### src/rtl/led_display_scanner.sv
// Round-robin scanner that reads the 8-entry LED RAM and drives a multiplexed,
// active-low 8-digit 7-segment display. Optional macro HEX_DECODE_EN selects hex glyph decoding.
module led_display_scanner #(
   parameter int NUM_DIGITS   = 8,
   parameter int REFRESH_DIV  = 50000,
   parameter int BLANK_CYCLES = 16
) (
   input  logic       clk,
   input  logic       reset,
   input  logic       enable,
   output logic [2:0] read_address,
   input  logic [7:0] Read_Data,
   output logic [7:0] seg_n,
   output logic [7:0] an_n,
   output logic       frame_done
);

   localparam int CNT_MAX = (REFRESH_DIV > BLANK_CYCLES) ? REFRESH_DIV : BLANK_CYCLES;
   localparam int CW      = $clog2(CNT_MAX + 1);
   localparam logic [CW-1:0] SHOW_LAST  = CW'(REFRESH_DIV - 1);
   localparam logic [CW-1:0] BLANK_LAST = CW'((BLANK_CYCLES > 0) ? BLANK_CYCLES - 1 : 0);
   localparam logic [2:0]    LAST_DIGIT = 3'(NUM_DIGITS - 1);

   typedef enum logic [1:0] {IDLE, FETCH, BLANK, SHOW} state_t;

   state_t        state_q, state_d;
   logic [2:0]    digit_q, digit_d;
   logic [CW-1:0] counter_q, counter_d;
   logic [7:0]    seg_n_q, seg_n_d;
   logic [7:0]    an_n_q, an_n_d;
   logic          frame_done_q, frame_done_d;
   logic [7:0]    digit_sel;
   logic [7:0]    seg_latch;

`ifdef HEX_DECODE_EN
   logic [6:0] glyph;

   always_comb begin
      glyph = 7'h00;
      case (Read_Data[3:0])
         4'h0: glyph = 7'h3F;
         4'h1: glyph = 7'h06;
         4'h2: glyph = 7'h5B;
         4'h3: glyph = 7'h4F;
         4'h4: glyph = 7'h66;
         4'h5: glyph = 7'h6D;
         4'h6: glyph = 7'h7D;
         4'h7: glyph = 7'h07;
         4'h8: glyph = 7'h7F;
         4'h9: glyph = 7'h6F;
         4'hA: glyph = 7'h77;
         4'hB: glyph = 7'h7C;
         4'hC: glyph = 7'h39;
         4'hD: glyph = 7'h5E;
         4'hE: glyph = 7'h79;
         default: glyph = 7'h71;
      endcase
   end

   assign seg_latch = ~{Read_Data[7], glyph};
`else
   assign seg_latch = ~Read_Data;
`endif

   // Anode select is derived from the next digit so an_n lines up with the SHOW state.
   for (genvar gi = 0; gi < 8; gi++) begin : g_anode
      assign digit_sel[gi] = (digit_d == 3'(gi));
   end

   always_comb begin
      state_d      = state_q;
      digit_d      = digit_q;
      counter_d    = counter_q;
      seg_n_d      = seg_n_q;
      frame_done_d = 1'b0;

      if (!enable) begin
         state_d   = IDLE;
         digit_d   = 3'd0;
         counter_d = '0;
         seg_n_d   = 8'hFF;
      end else begin
         case (state_q)
            IDLE: begin
               state_d   = FETCH;
               digit_d   = 3'd0;
               counter_d = '0;
               seg_n_d   = 8'hFF;
            end
            FETCH: begin
               seg_n_d   = seg_latch;
               counter_d = '0;
               state_d   = (BLANK_CYCLES > 0) ? BLANK : SHOW;
            end
            BLANK: begin
               if (counter_q == BLANK_LAST) begin
                  counter_d = '0;
                  state_d   = SHOW;
               end else begin
                  counter_d = counter_q + CW'(1);
               end
            end
            SHOW: begin
               if (counter_q == SHOW_LAST) begin
                  counter_d    = '0;
                  digit_d      = digit_q + 3'd1;
                  frame_done_d = (digit_q == LAST_DIGIT);
                  state_d      = FETCH;
               end else begin
                  counter_d = counter_q + CW'(1);
               end
            end
            default: state_d = IDLE;
         endcase
      end

      an_n_d = (state_d == SHOW) ? ~digit_sel : 8'hFF;
   end

   always_ff @(posedge clk) begin
      if (reset) begin
         state_q      <= IDLE;
         digit_q      <= 3'd0;
         counter_q    <= '0;
         seg_n_q      <= 8'hFF;
         an_n_q       <= 8'hFF;
         frame_done_q <= 1'b0;
      end else begin
         state_q      <= state_d;
         digit_q      <= digit_d;
         counter_q    <= counter_d;
         seg_n_q      <= seg_n_d;
         an_n_q       <= an_n_d;
         frame_done_q <= frame_done_d;
      end
   end

   assign read_address = digit_q;
   assign seg_n        = seg_n_q;
   assign an_n         = an_n_q;
   assign frame_done   = frame_done_q;

endmodule

### config.mk
export PLATFORM = asap7
export DESIGN_NAME = led_display_scanner
export DESIGN_NICKNAME = d
export VERILOG_FILES = /design/src/rtl/led_display_scanner.sv
export SDC_FILE = /design/constraint.sdc
export NUM_CORES = 1
export LEC_CHECK = 0
export ABC_AREA = 1
export BUFFER_PORTS_ARGS = -buffer_cell BUFx2_ASAP7_75t_R
export CAP_MARGIN = 20
export CORE_ASPECT_RATIO = 0.8
export CORE_MARGIN = 2.5
export CORE_UTILIZATION = 38
export CORNER = WC
export DETAILED_ROUTE_END_ITERATION = 12
export GPL_ROUTABILITY_DRIVEN = 0
export PLACE_DENSITY = 0.63
export SLEW_MARGIN = 20
export SYNTH_ARGS = -nofsm -noshare
export SYNTH_HDL_FRONTEND = slang
export SYNTH_SLANG_ARGS = --single-unit
### constraint.sdc
# times in ps, capacitances in fF
create_clock -name clk -period 460 [get_ports clk]
set_clock_uncertainty 10 [all_clocks]
set_input_delay 92 -clock clk [delete_from_list [all_inputs] [get_ports clk]]
set_output_delay 92 -clock clk [all_outputs]
set_load 2 [all_outputs]
==> results of run 1 <==
==> state kept, by name, indices dropped and copies added, names as in the netlist <==
signal,count
frame_done,1
counter_q,16
read_address,3
an_n,8
state_q,2
seg_n,8
==> power breakdown <==
group	switching, W	internal [W]
clock network	0.0000275	0.0000115
logic	0.00000313	0.00000244
registers	0.000000443	0.0000769
total	0.0000311	0.0000909
==> final cells by class <==
| class | instances | area share [%] |
|---|---|---|
| clock buffer | 5 | 1.136 |
| clock inverter | 3 | 0.7724 |
| inverter | 47 | 6.497 |
| multi-input combinational | 137 | 43.53 |
| sequential | 38 | 34.53 |
| tap | 54 | 4.907 |
| timing repair buffer | 38 | 8.632 |
==> synthesized netlist by cell type, drive strengths merged <==
master and count:
DFFHQN 38, AOI21 10, AND2 10, AOI22 8, NOR3 2, NAND2 32
BUF 4, AO21 6, INV 47, NAND3 3, NOR2 39, OAI21 8
AND3 12, OA21 3, AND4 2, XOR2 2
==> metal layers <==
layer	vias up	wire length (um)	GRT usage (%)	share of wire (%)
M1	772	-	-	-
M5	0	11	0.9126	2.4
M2	888	231	8.682	50
M7	-	0	0	0
M6	0	0	0	0
M4	18	35	1.437	7.5
M3	71	186	5.147	40
==> per-stage QoR <==
| stage | area (sq um) | util, % |
|---|---|---|
| 2_1_floorplan | 27.43 | - |
| 3_3_place_gp | 31.33 | 45.48 |
| 3_5_place_dp | 31.33 | 45.48 |
| 4_1_cts | 31.94 | 46.37 |
| 5_1_grt | 32.09 | 46.58 |
| 6_report | 32.09 | 46.58 |
==> critical path: cells and delay by family, from the launching register on <==
family          cells  cell delay [ps]
compound gates      1               29
flops               1              110
simple gates        7              268
==> logic make-up after synthesis <==
logic type	after synthesis
buffers and inverters	51
xor gates and xnor gates	2
DFF	38
AOI/OAI and AO/OA	35
and+or+nand+nor	100
==> path summary, 6_finish.rpt <==
check | endpoint | start | slack (ps)
max | an_n[1] | counter_q[0] | 24
min | seg_n[7] | Read_Data[7] | 6
max reg2reg | an_n[1] | counter_q[0] | 24
min reg2reg | seg_n[0] | seg_n[0] | 66
==> results.md, run 1 <==
* Status: completed
* Global-route wire length before repair at 792 um
* FMAX at 2291 MHz
* Antenna Diode Count at 0
* Final #Nets at 278
* Power Density at 3811 mW/mm^2
* Final Total Pwr at 0.0001223 W
* Number of port buffers at 30
* # Max-Cap Violations at 0
* Share of cells above drive strength 1 at 25.75%
* Post-Route WL at 465 um
* Routed Antenna Nets at 0
* Critical path launch point type: register
* Post-route minimum period at 436.4 ps
* Worst setup margin at 23.58 ps
* Vias in the first global route at 1653
* CTS tree: built
* Ports at 31
* Synth top area share at 40.40%
* Post-synthesis compound-gate area fraction at 14.94%
* Die footprint at 182.6 sq um
* Final HPWL DP at 385.9 um
* Syn nets at 237
* Period utilization at 94.87%
* Initial detailed-routing violation count at 30
* GR Overflow Total at 0
* Area share of fa/ha/maj cells after synthesis at 0%
* Worst R2R Path Depth at 8
* Non-Filler Instances at 322
* Worst-path clk slew at 58 ps
* Xor and xnor area share after synthesis at 1.170%
* Mapped cell area at 27.43 sq um
* Cts hold-fix bufs at 0
* WP data arrival at 489 ps
* Register area share after synthesis at 40.40%
* Biggest area consumer among synthesized cells: DFFHQNx1
* Distinct cells, synth at 20
* Die Y at 12.60 um
* Placed cells at 312
* Total negative slack at 0 ps
* Crit Path Max Fanout at 5
* Critical Path Max Stage Delay at 110 ps
* Most frequent cells in the layout: INVx1, BUFx2, DFFHQNx1
* Worst setup EP type: register
* Final Slew Violations at 0
* Wirelength per Cell at 1.444 um
* Multi-input logic area at 13.97 sq um
* Worst-skew pair later-pin latency at 82 ps
* Post-route DRC at 0
* Most used cell, CP: NAND2x1
* Crit path cell chain: NOR2x2 > NAND2x1 > NOR2x1 > NAND3x1 > AOI21x1 > NAND2x1 > NOR2x1 > NAND2x1
* Yosys warning count at 1
* Root Driver: BUFx2
* Final setup violation count at 0
* Hold slack at 6.221 ps
* Routed via count at 1749
* Core Area at 68.89 sq um
* Initial core utilization at 39.81%
* Resized cells post-CTS at 0
* # fillers at 360
* DR vias/cell at 5.432
* Pre-antenna DRT Iters at 2
* Main combinational cell family by area after synthesis: simple AND/OR/NAND/NOR gates
* # clock sinks at 38
* Leak at 377.6 nW
* Mean Syn Cell Area at 0.1213 sq um
* Core Rows at 27
* #FFs+latches synth at 38
* Num CTS Buffers at 5
* RSZ-0062 raised after global routing: no
* Simple-Gate Fraction of Synth Area at 34.82%
* Synthesized instance count at 226
* Top post-synthesis cells by area: DFFHQNx1, NOR2x1, NAND2x1
* Critical path class: reg -> reg
* HP Class: in -> reg
* Largest net degree at the start of global routing at 14
* Clk buf depth at 2
* Post CTS Setup Buffer Count at 0
* Final Hold Vio Count at 0
* Peak supply drop at 0.001036 V
* Die extent in x at 14.50 um
* Place WS at 30.81 ps
* Gr usage total at 3.296%
* CP Data Required Time at 512 ps
* Most common cell after layout, fill and taps aside: INVx1
* Htree depth at 2
* Hold Crit Depth at 2
* Syn-to-layout area delta at 17.01%
* Crit-path slowest cell: DFFHQNx1
* Register Area at 11.08 sq um
* Least-Margin Pin Slew at 127.6 ps
* Slew margin rel. at 60.14%
Power figures use the tool's default switching activity.
==> inputs of run 2 (changes only) <==
--- a/config.mk
+++ b/config.mk
@@ -5,16 +5,15 @@
 export SDC_FILE = /design/constraint.sdc
 export NUM_CORES = 1
 export LEC_CHECK = 0
-export ABC_AREA = 1
 export BUFFER_PORTS_ARGS = -buffer_cell BUFx2_ASAP7_75t_R
 export CAP_MARGIN = 20
 export CORE_ASPECT_RATIO = 0.8
 export CORE_MARGIN = 2.5
-export CORE_UTILIZATION = 38
+export CORE_UTILIZATION = 54
 export CORNER = WC
 export DETAILED_ROUTE_END_ITERATION = 12
 export GPL_ROUTABILITY_DRIVEN = 0
-export PLACE_DENSITY = 0.63
+export PLACE_DENSITY = 0.82
 export SLEW_MARGIN = 20
 export SYNTH_ARGS = -nofsm -noshare
 export SYNTH_HDL_FRONTEND = slang
==> results.md, run 2 <==
* Distinct cells, synth at 30 (+50%)
* Multi-input logic area at 12.25 sq um (-12%)
* Crit Path Max Fanout at 5 (unchanged)
* Max reg flops at 16 (unchanged)
* Critical Path Max Stage Delay at 92 ps (-18 ps)
* Synth top area share at 43.93% (+3.5 points)
* Worst-skew pair later-pin latency at 80 ps (-2 ps)
* DR vias/cell at 6.524 (+20%)
* Final Total Pwr at 0.0001222 W (about the same)
* Fin area at 30.28 sq um (-5.6%)
* Core Rows at 21 (-22%)
* Dpl cell area at 29.03 sq um (-7.4%)
* Most frequent cells in the layout: BUFx2, DFFHQNx1, INVx1
* Final core occ at 70.65% (+24 points)
* Critical path launch point type: register
* Worst setup EP type: register
* HP Start: Read_Data[7]
* Ys flop type: DFFHQNx1
* Gr usage total at 4.060% (+0.76 points)
* Hold endpoint: seg_n[7]
* CTS tree: built
* Final #Nets at 254 (-8.6%)
* # Max-Cap Violations at 0 (unchanged)
* Worst setup margin at -1.502 ps (-25.08 ps)
* #FFs+latches synth at 38 (unchanged)
* Share of cells above drive strength 1 at 36.89% (+11 points)
* # clock sinks at 38 (unchanged)
* Final Slew Violations at 0 (unchanged)
* Wirelength per Cell at 1.685 um (+17%)
* Post-Route WL at 482 um (+3.7%)
* Worst reg2reg startpoint: counter_q[0]
* GR Overflow Total at 0 (unchanged)
* Yosys warning count at 1 (unchanged)
* Post-route minimum period at 461.5 ps (+25.08 ps)
* Register Area at 11.08 sq um (unchanged)
* Core Area at 42.87 sq um (-38%)
* Synthesized instance count at 192 (-15%)
* Final HPWL DP at 385.4 um (-0.13%)
* Crit-path slowest cell: OR5x2
* Syn-to-layout area delta at 20.06%
* Final Hold Vio Count at 0 (unchanged)
* Num CTS Buffers at 5 (unchanged)
* Htree depth at 2 (unchanged)
* Crit path cell chain: OR5x2 > BUFx2 > OR4x2 > OR3x1 > NAND2x1 > AND3x2
* Hold Crit Depth at 2 (unchanged)
* Critical R2R Capture: counter_q[10]
* Asr flop ratio synth at 0% (unchanged)
* Top-count cell post-synth: DFFHQNx1
* Register area share after synthesis at 43.93% (+3.5 points)
* Syn nets at 203 (-14%)
* Die footprint at 140.5 sq um (-23%)
* Reg with most FFs: counter_q
* Total negative slack at -2.791 ps (-2.791 ps)
* Initial core utilization at 58.84% (+19 points)
* Initial detailed-routing violation count at 47 (+57%)
* Pre-antenna DRT Iters at 3 (+1)
* Global-route wire length before repair at 757 um (-4.4%)
* Biggest area consumer among synthesized cells: DFFHQNx1
* Root Driver: BUFx2
* Crit path max-delay family: simple AND/OR/NAND/NOR gates
* Top post-synthesis cells by area: DFFHQNx1, NAND2x1, AND3x1
* Vias in the first global route at 1692 (+2.4%)
* Top cells by count, synth: DFFHQNx1, INVx1, NAND2x1
* FMAX at 2167 MHz (-5.4%)
* Worst R2R Path Depth at 6 (-2)
* Die extent in x at 12.64 um (-13%)
* Most common cell after layout, fill and taps aside: BUFx2
* Power Density at 4035 mW/mm^2 (+5.9%)
* Final setup violation count at 4 (+4)
* RSZ-0062 raised after global routing: yes
* HP Class: in -> reg
* Failing checks: setup timing
* Critical path class: reg -> reg
* Largest net degree at the start of global routing at 19 (+5)
* Number of port buffers at 30 (unchanged)
* Leak at 388.5 nW (+2.9%)
* Slew margin rel. at 54.12% (-6.0 points)
* CP Data Required Time at 509 ps (-3 ps)
* Die Y at 11.11 um (-12%)
* Flop-to-flop setup slack at -2 ps (-25 ps)
* Status: complete, but fails checks
* WP buf/inv at 1 (+1)
* Period utilization at 100.3% (+5.5 points)
* Antenna Diode Count at 0 (unchanged)
* Routed via count at 1866 (+6.7%)
* Mapped cell area at 25.22 sq um (-8.0%)
* Ports at 31 (unchanged)
* Clk buf depth at 2 (unchanged)
* Peak supply drop at 0.001733 V (+67%)
* WP data arrival at 511 ps (+22 ps)
* # fillers at 209 (-42%)
* Post-route DRC at 0 (unchanged)
* Least-Margin Pin Slew at 146.8 ps (+19.27 ps)
* Routed Antenna Nets at 0 (unchanged)
* Mean Syn Cell Area at 0.1314 sq um (+8.3%)
* Worst-path clk slew at 56 ps (-3 ps)
run 2: cell type report:
type	count	share of cell area, %
tap	42	4.044
inverter	25	3.611
clock inverter	2	0.4815
multi-input combinational	119	40.44
timing repair buffer	54	13.24
clock buffer	6	1.589
sequential	38	36.59
run 2: what timing repair did:
item	CTS	global route
setup buffers	2	4
hold buffers	0	2
resized for setup	3	0
pin swaps	8	6
endpoints found under the hold margin	0	2
endpoints found under the setup margin	4	12
run 2: how the worst max path moves through the flow:
| stage | startpoint | end | depth (start not counted) |
|---|---|---|---|
| after floorplan | counter_q[0] | counter_q[15] | 6 |
| after global placement | counter_q[1] | an_n[5] | 6 |
| after detailed placement | counter_q[2] | an_n[1] | 6 |
| after CTS | counter_q[1] | an_n[4] | 6 |
| after global routing | counter_q[1] | counter_q[10] | 6 |
| final | counter_q[0] | counter_q[10] | 6 |
run 2: logic make-up after synthesis:
logic type | count (synthesis) | synth area share, %
AOI/OAI and AO/OA | 28 | 13.29
and+or+nand+nor | 87 | 32.72
xor gates and xnor gates | 4 | 2.543
DFF | 38 | 43.93
buffers and inverters | 35 | 7.514
run 2: metrics by stage:
step | setup WS [ps] | hold slack, ps | std cells
after global placement | 9.834 | 66.58 | 270
final | -1.502 | 7.055 | 286
after CTS | -0.7698 | 3.960 | 280
after global routing | -8.410 | 0.09980 | 286
after detailed placement | 0.8296 | 67.05 | 270
after floorplan | -37.12 | 64.73 | 192
run 2: routing by layer:
metal,vias to the layer above,global-route usage (%),part of all wire (%),routed length [um]
M1,753,-,-,-
M2,970,9.098,41,200
M3,121,7.511,45,219
M4,22,1.806,9.5,46
M5,0,1.399,3.3,16
M6,0,0,0,0
M7,-,0,0,0
run 2: where the power goes:
group / leakage [nW] / switching, W / internal (W) / total [W]
clock: 8.72 / 0.0000253 / 0.0000133 / 0.0000386
sequential: 109 / 0.000000522 / 0.0000769 / 0.0000775
combinational: 271 / 0.00000313 / 0.00000262 / 0.00000602
total: 388 / 0.0000290 / 0.0000928 / 0.000122
==> inputs of run 3 (changes only) <==
--- a/config.mk
+++ b/config.mk
@@ -8,12 +8,11 @@
 export BUFFER_PORTS_ARGS = -buffer_cell BUFx2_ASAP7_75t_R
 export CAP_MARGIN = 20
 export CORE_ASPECT_RATIO = 0.8
-export CORE_MARGIN = 2.5
-export CORE_UTILIZATION = 54
+export CORE_UTILIZATION = 30
 export CORNER = WC
 export DETAILED_ROUTE_END_ITERATION = 12
 export GPL_ROUTABILITY_DRIVEN = 0
-export PLACE_DENSITY = 0.82
+export PLACE_DENSITY = 0.51
 export SLEW_MARGIN = 20
 export SYNTH_ARGS = -nofsm -noshare
 export SYNTH_HDL_FRONTEND = slang
==> results.md, run 3 (synthesized netlist as in run 2, its figures left out) <==
* FMAX at 2194 MHz (+1.3%)
* Crit Path Max Fanout at 6 (+1)
* CP Data Required Time at 528 ps (+18 ps)
* Critical path launch point type: register
* Cts hold-fix bufs at 0 (unchanged)
* # fillers at 435 (+110%)
* Clk buf depth at 2 (unchanged)
* Antenna Diode Count at 0 (unchanged)
* Crit path cell chain: BUFx3 > OR4x2 > OR4x1 > OR3x1 > AO21x1 > OR3x1
* Initial detailed-routing violation count at 27 (-43%)
* Core Area at 82.67 sq um (+93%)
* # clock sinks at 38 (unchanged)
* Final core occ at 37.88% (-33 points)
* DR vias/cell at 5.896 (-9.6%)
* Slew margin rel. at 53.75% (-0.37 points)
* Peak supply drop at 0.0009976 V (-42%)
* Routed via count at 1816 (-2.7%)
* Die footprint at 125.0 sq um (-11%)
* Gate power share at 4.6% (-0.3 points)
* Final Slew Violations at 0 (unchanged)
* Max reg flops at 16 (unchanged)
* Least-Margin Pin Slew at 148.0 ps (+1.172 ps)
* Gr usage total at 4.630% (+0.57 points)
* Share of cells above drive strength 1 at 37.90% (+1.0 points)
* Power Density at 4114 mW/mm^2 (+2.0%)
* Num CTS Buffers at 5 (unchanged)
* Global-route wire length before repair at 742 um (-2.0%)
* Seq pwr share at 60.2% (-3.3 points)
* Vias in the first global route at 1652 (-2.4%)
* Routed Antenna Nets at 0 (unchanged)
* WP data arrival at 523 ps (+13 ps)
* Grt peak-use layer: M2
* Crit-path slowest cell: DFFHQNx1
* Final #Nets at 258 (+1.6%)
* Worst-path clk slew at 54 ps (about the same)
* M4 Track Usage GR at 1.948% (+0.14 points)
* Worst-skew pair later-pin latency at 79 ps (about the same)
* Initial core utilization at 30.51% (-28 points)
* Most used cell, CP: OR3x1
* Most frequent cells in the layout: BUFx2, DFFHQNx1, INVx1
* HP Class: in -> reg
* Hold slack at 7.728 ps (+0.6729 ps)
* # Max-Cap Violations at 0 (unchanged)
* Final Hold Vio Count at 0 (unchanged)
* Wirelength per Cell at 1.497 um (-11%)
* Die extent in x at 12.25 um (-3.1%)
* Htree depth at 2 (unchanged)
* Number of port buffers at 30 (unchanged)
* Post-route minimum period at 455.7 ps (-5.770 ps)
* Register Area at 11.08 sq um (unchanged)
* Ports at 31 (unchanged)
* Most common cell after layout, fill and taps aside: BUFx2
* Leak at 402.7 nW (+3.7%)
* Critical Path Max Stage Delay at 91 ps (-2 ps)
* CTS tree: built
* Worst setup EP type: register
* Crit path max-delay family: simple AND/OR/NAND/NOR gates
* Sw Share at 22.13% (-1.6 points)
* Die Y at 10.20 um (-8.2%)
* Clock Power Share at 35.2% (+3.6 points)
* Multi-input logic area at 12.25 sq um (unchanged)
* Status: completed
* Pre-antenna DRT Iters at 3 (unchanged)
* M2 usage at 10.83% (+1.7 points)
* Period utilization at 99.07% (-1.3 points)
* Syn-to-layout area delta at 24.16%
* Largest net degree at the start of global routing at 19 (unchanged)
* Power Internal at 0.00009992 W (+7.7%)
* GR Overflow Total at 0 (unchanged)
* Final setup violation count at 0 (-4)
* M3 Track Usage GR at 8.014% (+0.50 points)
* Post-route DRC at 0 (unchanged)
* Root Driver: BUFx2
* Reg with most FFs: counter_q
* Post-Route WL at 461 um (-4.4%)
* WP buf/inv at 1 (unchanged)
* Critical path class: reg -> reg
* Final HPWL DP at 339.4 um (-12%)
* RSZ-0062 raised after global routing: yes
* Switching power at 0.00002850 W (-1.7%)
* Core Rows at 30 (+43%)
## run 3: changes by cell type in the layout (fill, tap and decap cells not counted), sizes merged
cell  delta
BUF      +6
INV      -2
## run 3: what timing repair did
action / 4_1_cts / 5_1_grt
resized for setup: 0 / 3
setup endpoints to repair: 2 / 12
pin swaps: 3 / 12
setup buffers: 2 / 9
## run 3: path summary, 6_finish.rpt
path | from | to | slack (ps) | cells past startpoint
hold / removal | Read_Data[2] | seg_n[2] | 8 | 2
setup reg to reg | counter_q[3] | an_n[5] | 4 | 6
setup / recovery | counter_q[3] | an_n[5] | 4 | 6
hold reg to reg | seg_n[0] | seg_n[0] | 66 | 1
## run 3: metrics by stage
stage               setup TNS (ps)  setup slack [ps]    power, W  cell area (sq um)  std cells
floorplan                   -45.69            -37.12  0.00008491              25.22        192
detailed placement               0             3.456  0.00008676              29.71        289
finish                           0             4.268   0.0001288              31.32        308
CTS                              0             2.363   0.0001297              30.62        299
global placement                 0             3.677  0.00008679              29.71        289
global route                -46.14            -6.965   0.0001327              31.32        308
## run 3: cell type report
cell class,instances,share of cell area [%]
tap,60,5.587
multi-input combinational,119,39.11
sequential,38,35.38
clock buffer,8,2.421
inverter,25,3.492
timing repair buffer,58,14.01
## run 3: metal layers
metal	wire length [um]	part of all wire [%]	up-vias
M1	-	-	761
M2	214	46	967
M3	192	42	67
M4	35	7.6	21
M5	18	3.9	0
M6	0	0	0
M7	0	0	-
## run 3: power by group through the flow
stage / Combinational (W) / Sequential [W] / Clock, W
6_report: 0.00000592 / 0.0000775 / 0.0000454
5_1_grt: 0.00000623 / 0.0000776 / 0.0000488
4_1_cts: 0.00000588 / 0.0000775 / 0.0000463
3_5_place_dp: 0.00000586 / 0.0000809 / 0
3_3_place_gp: 0.00000586 / 0.0000809 / 0
2_1_floorplan: 0.00000423 / 0.0000807 / 0
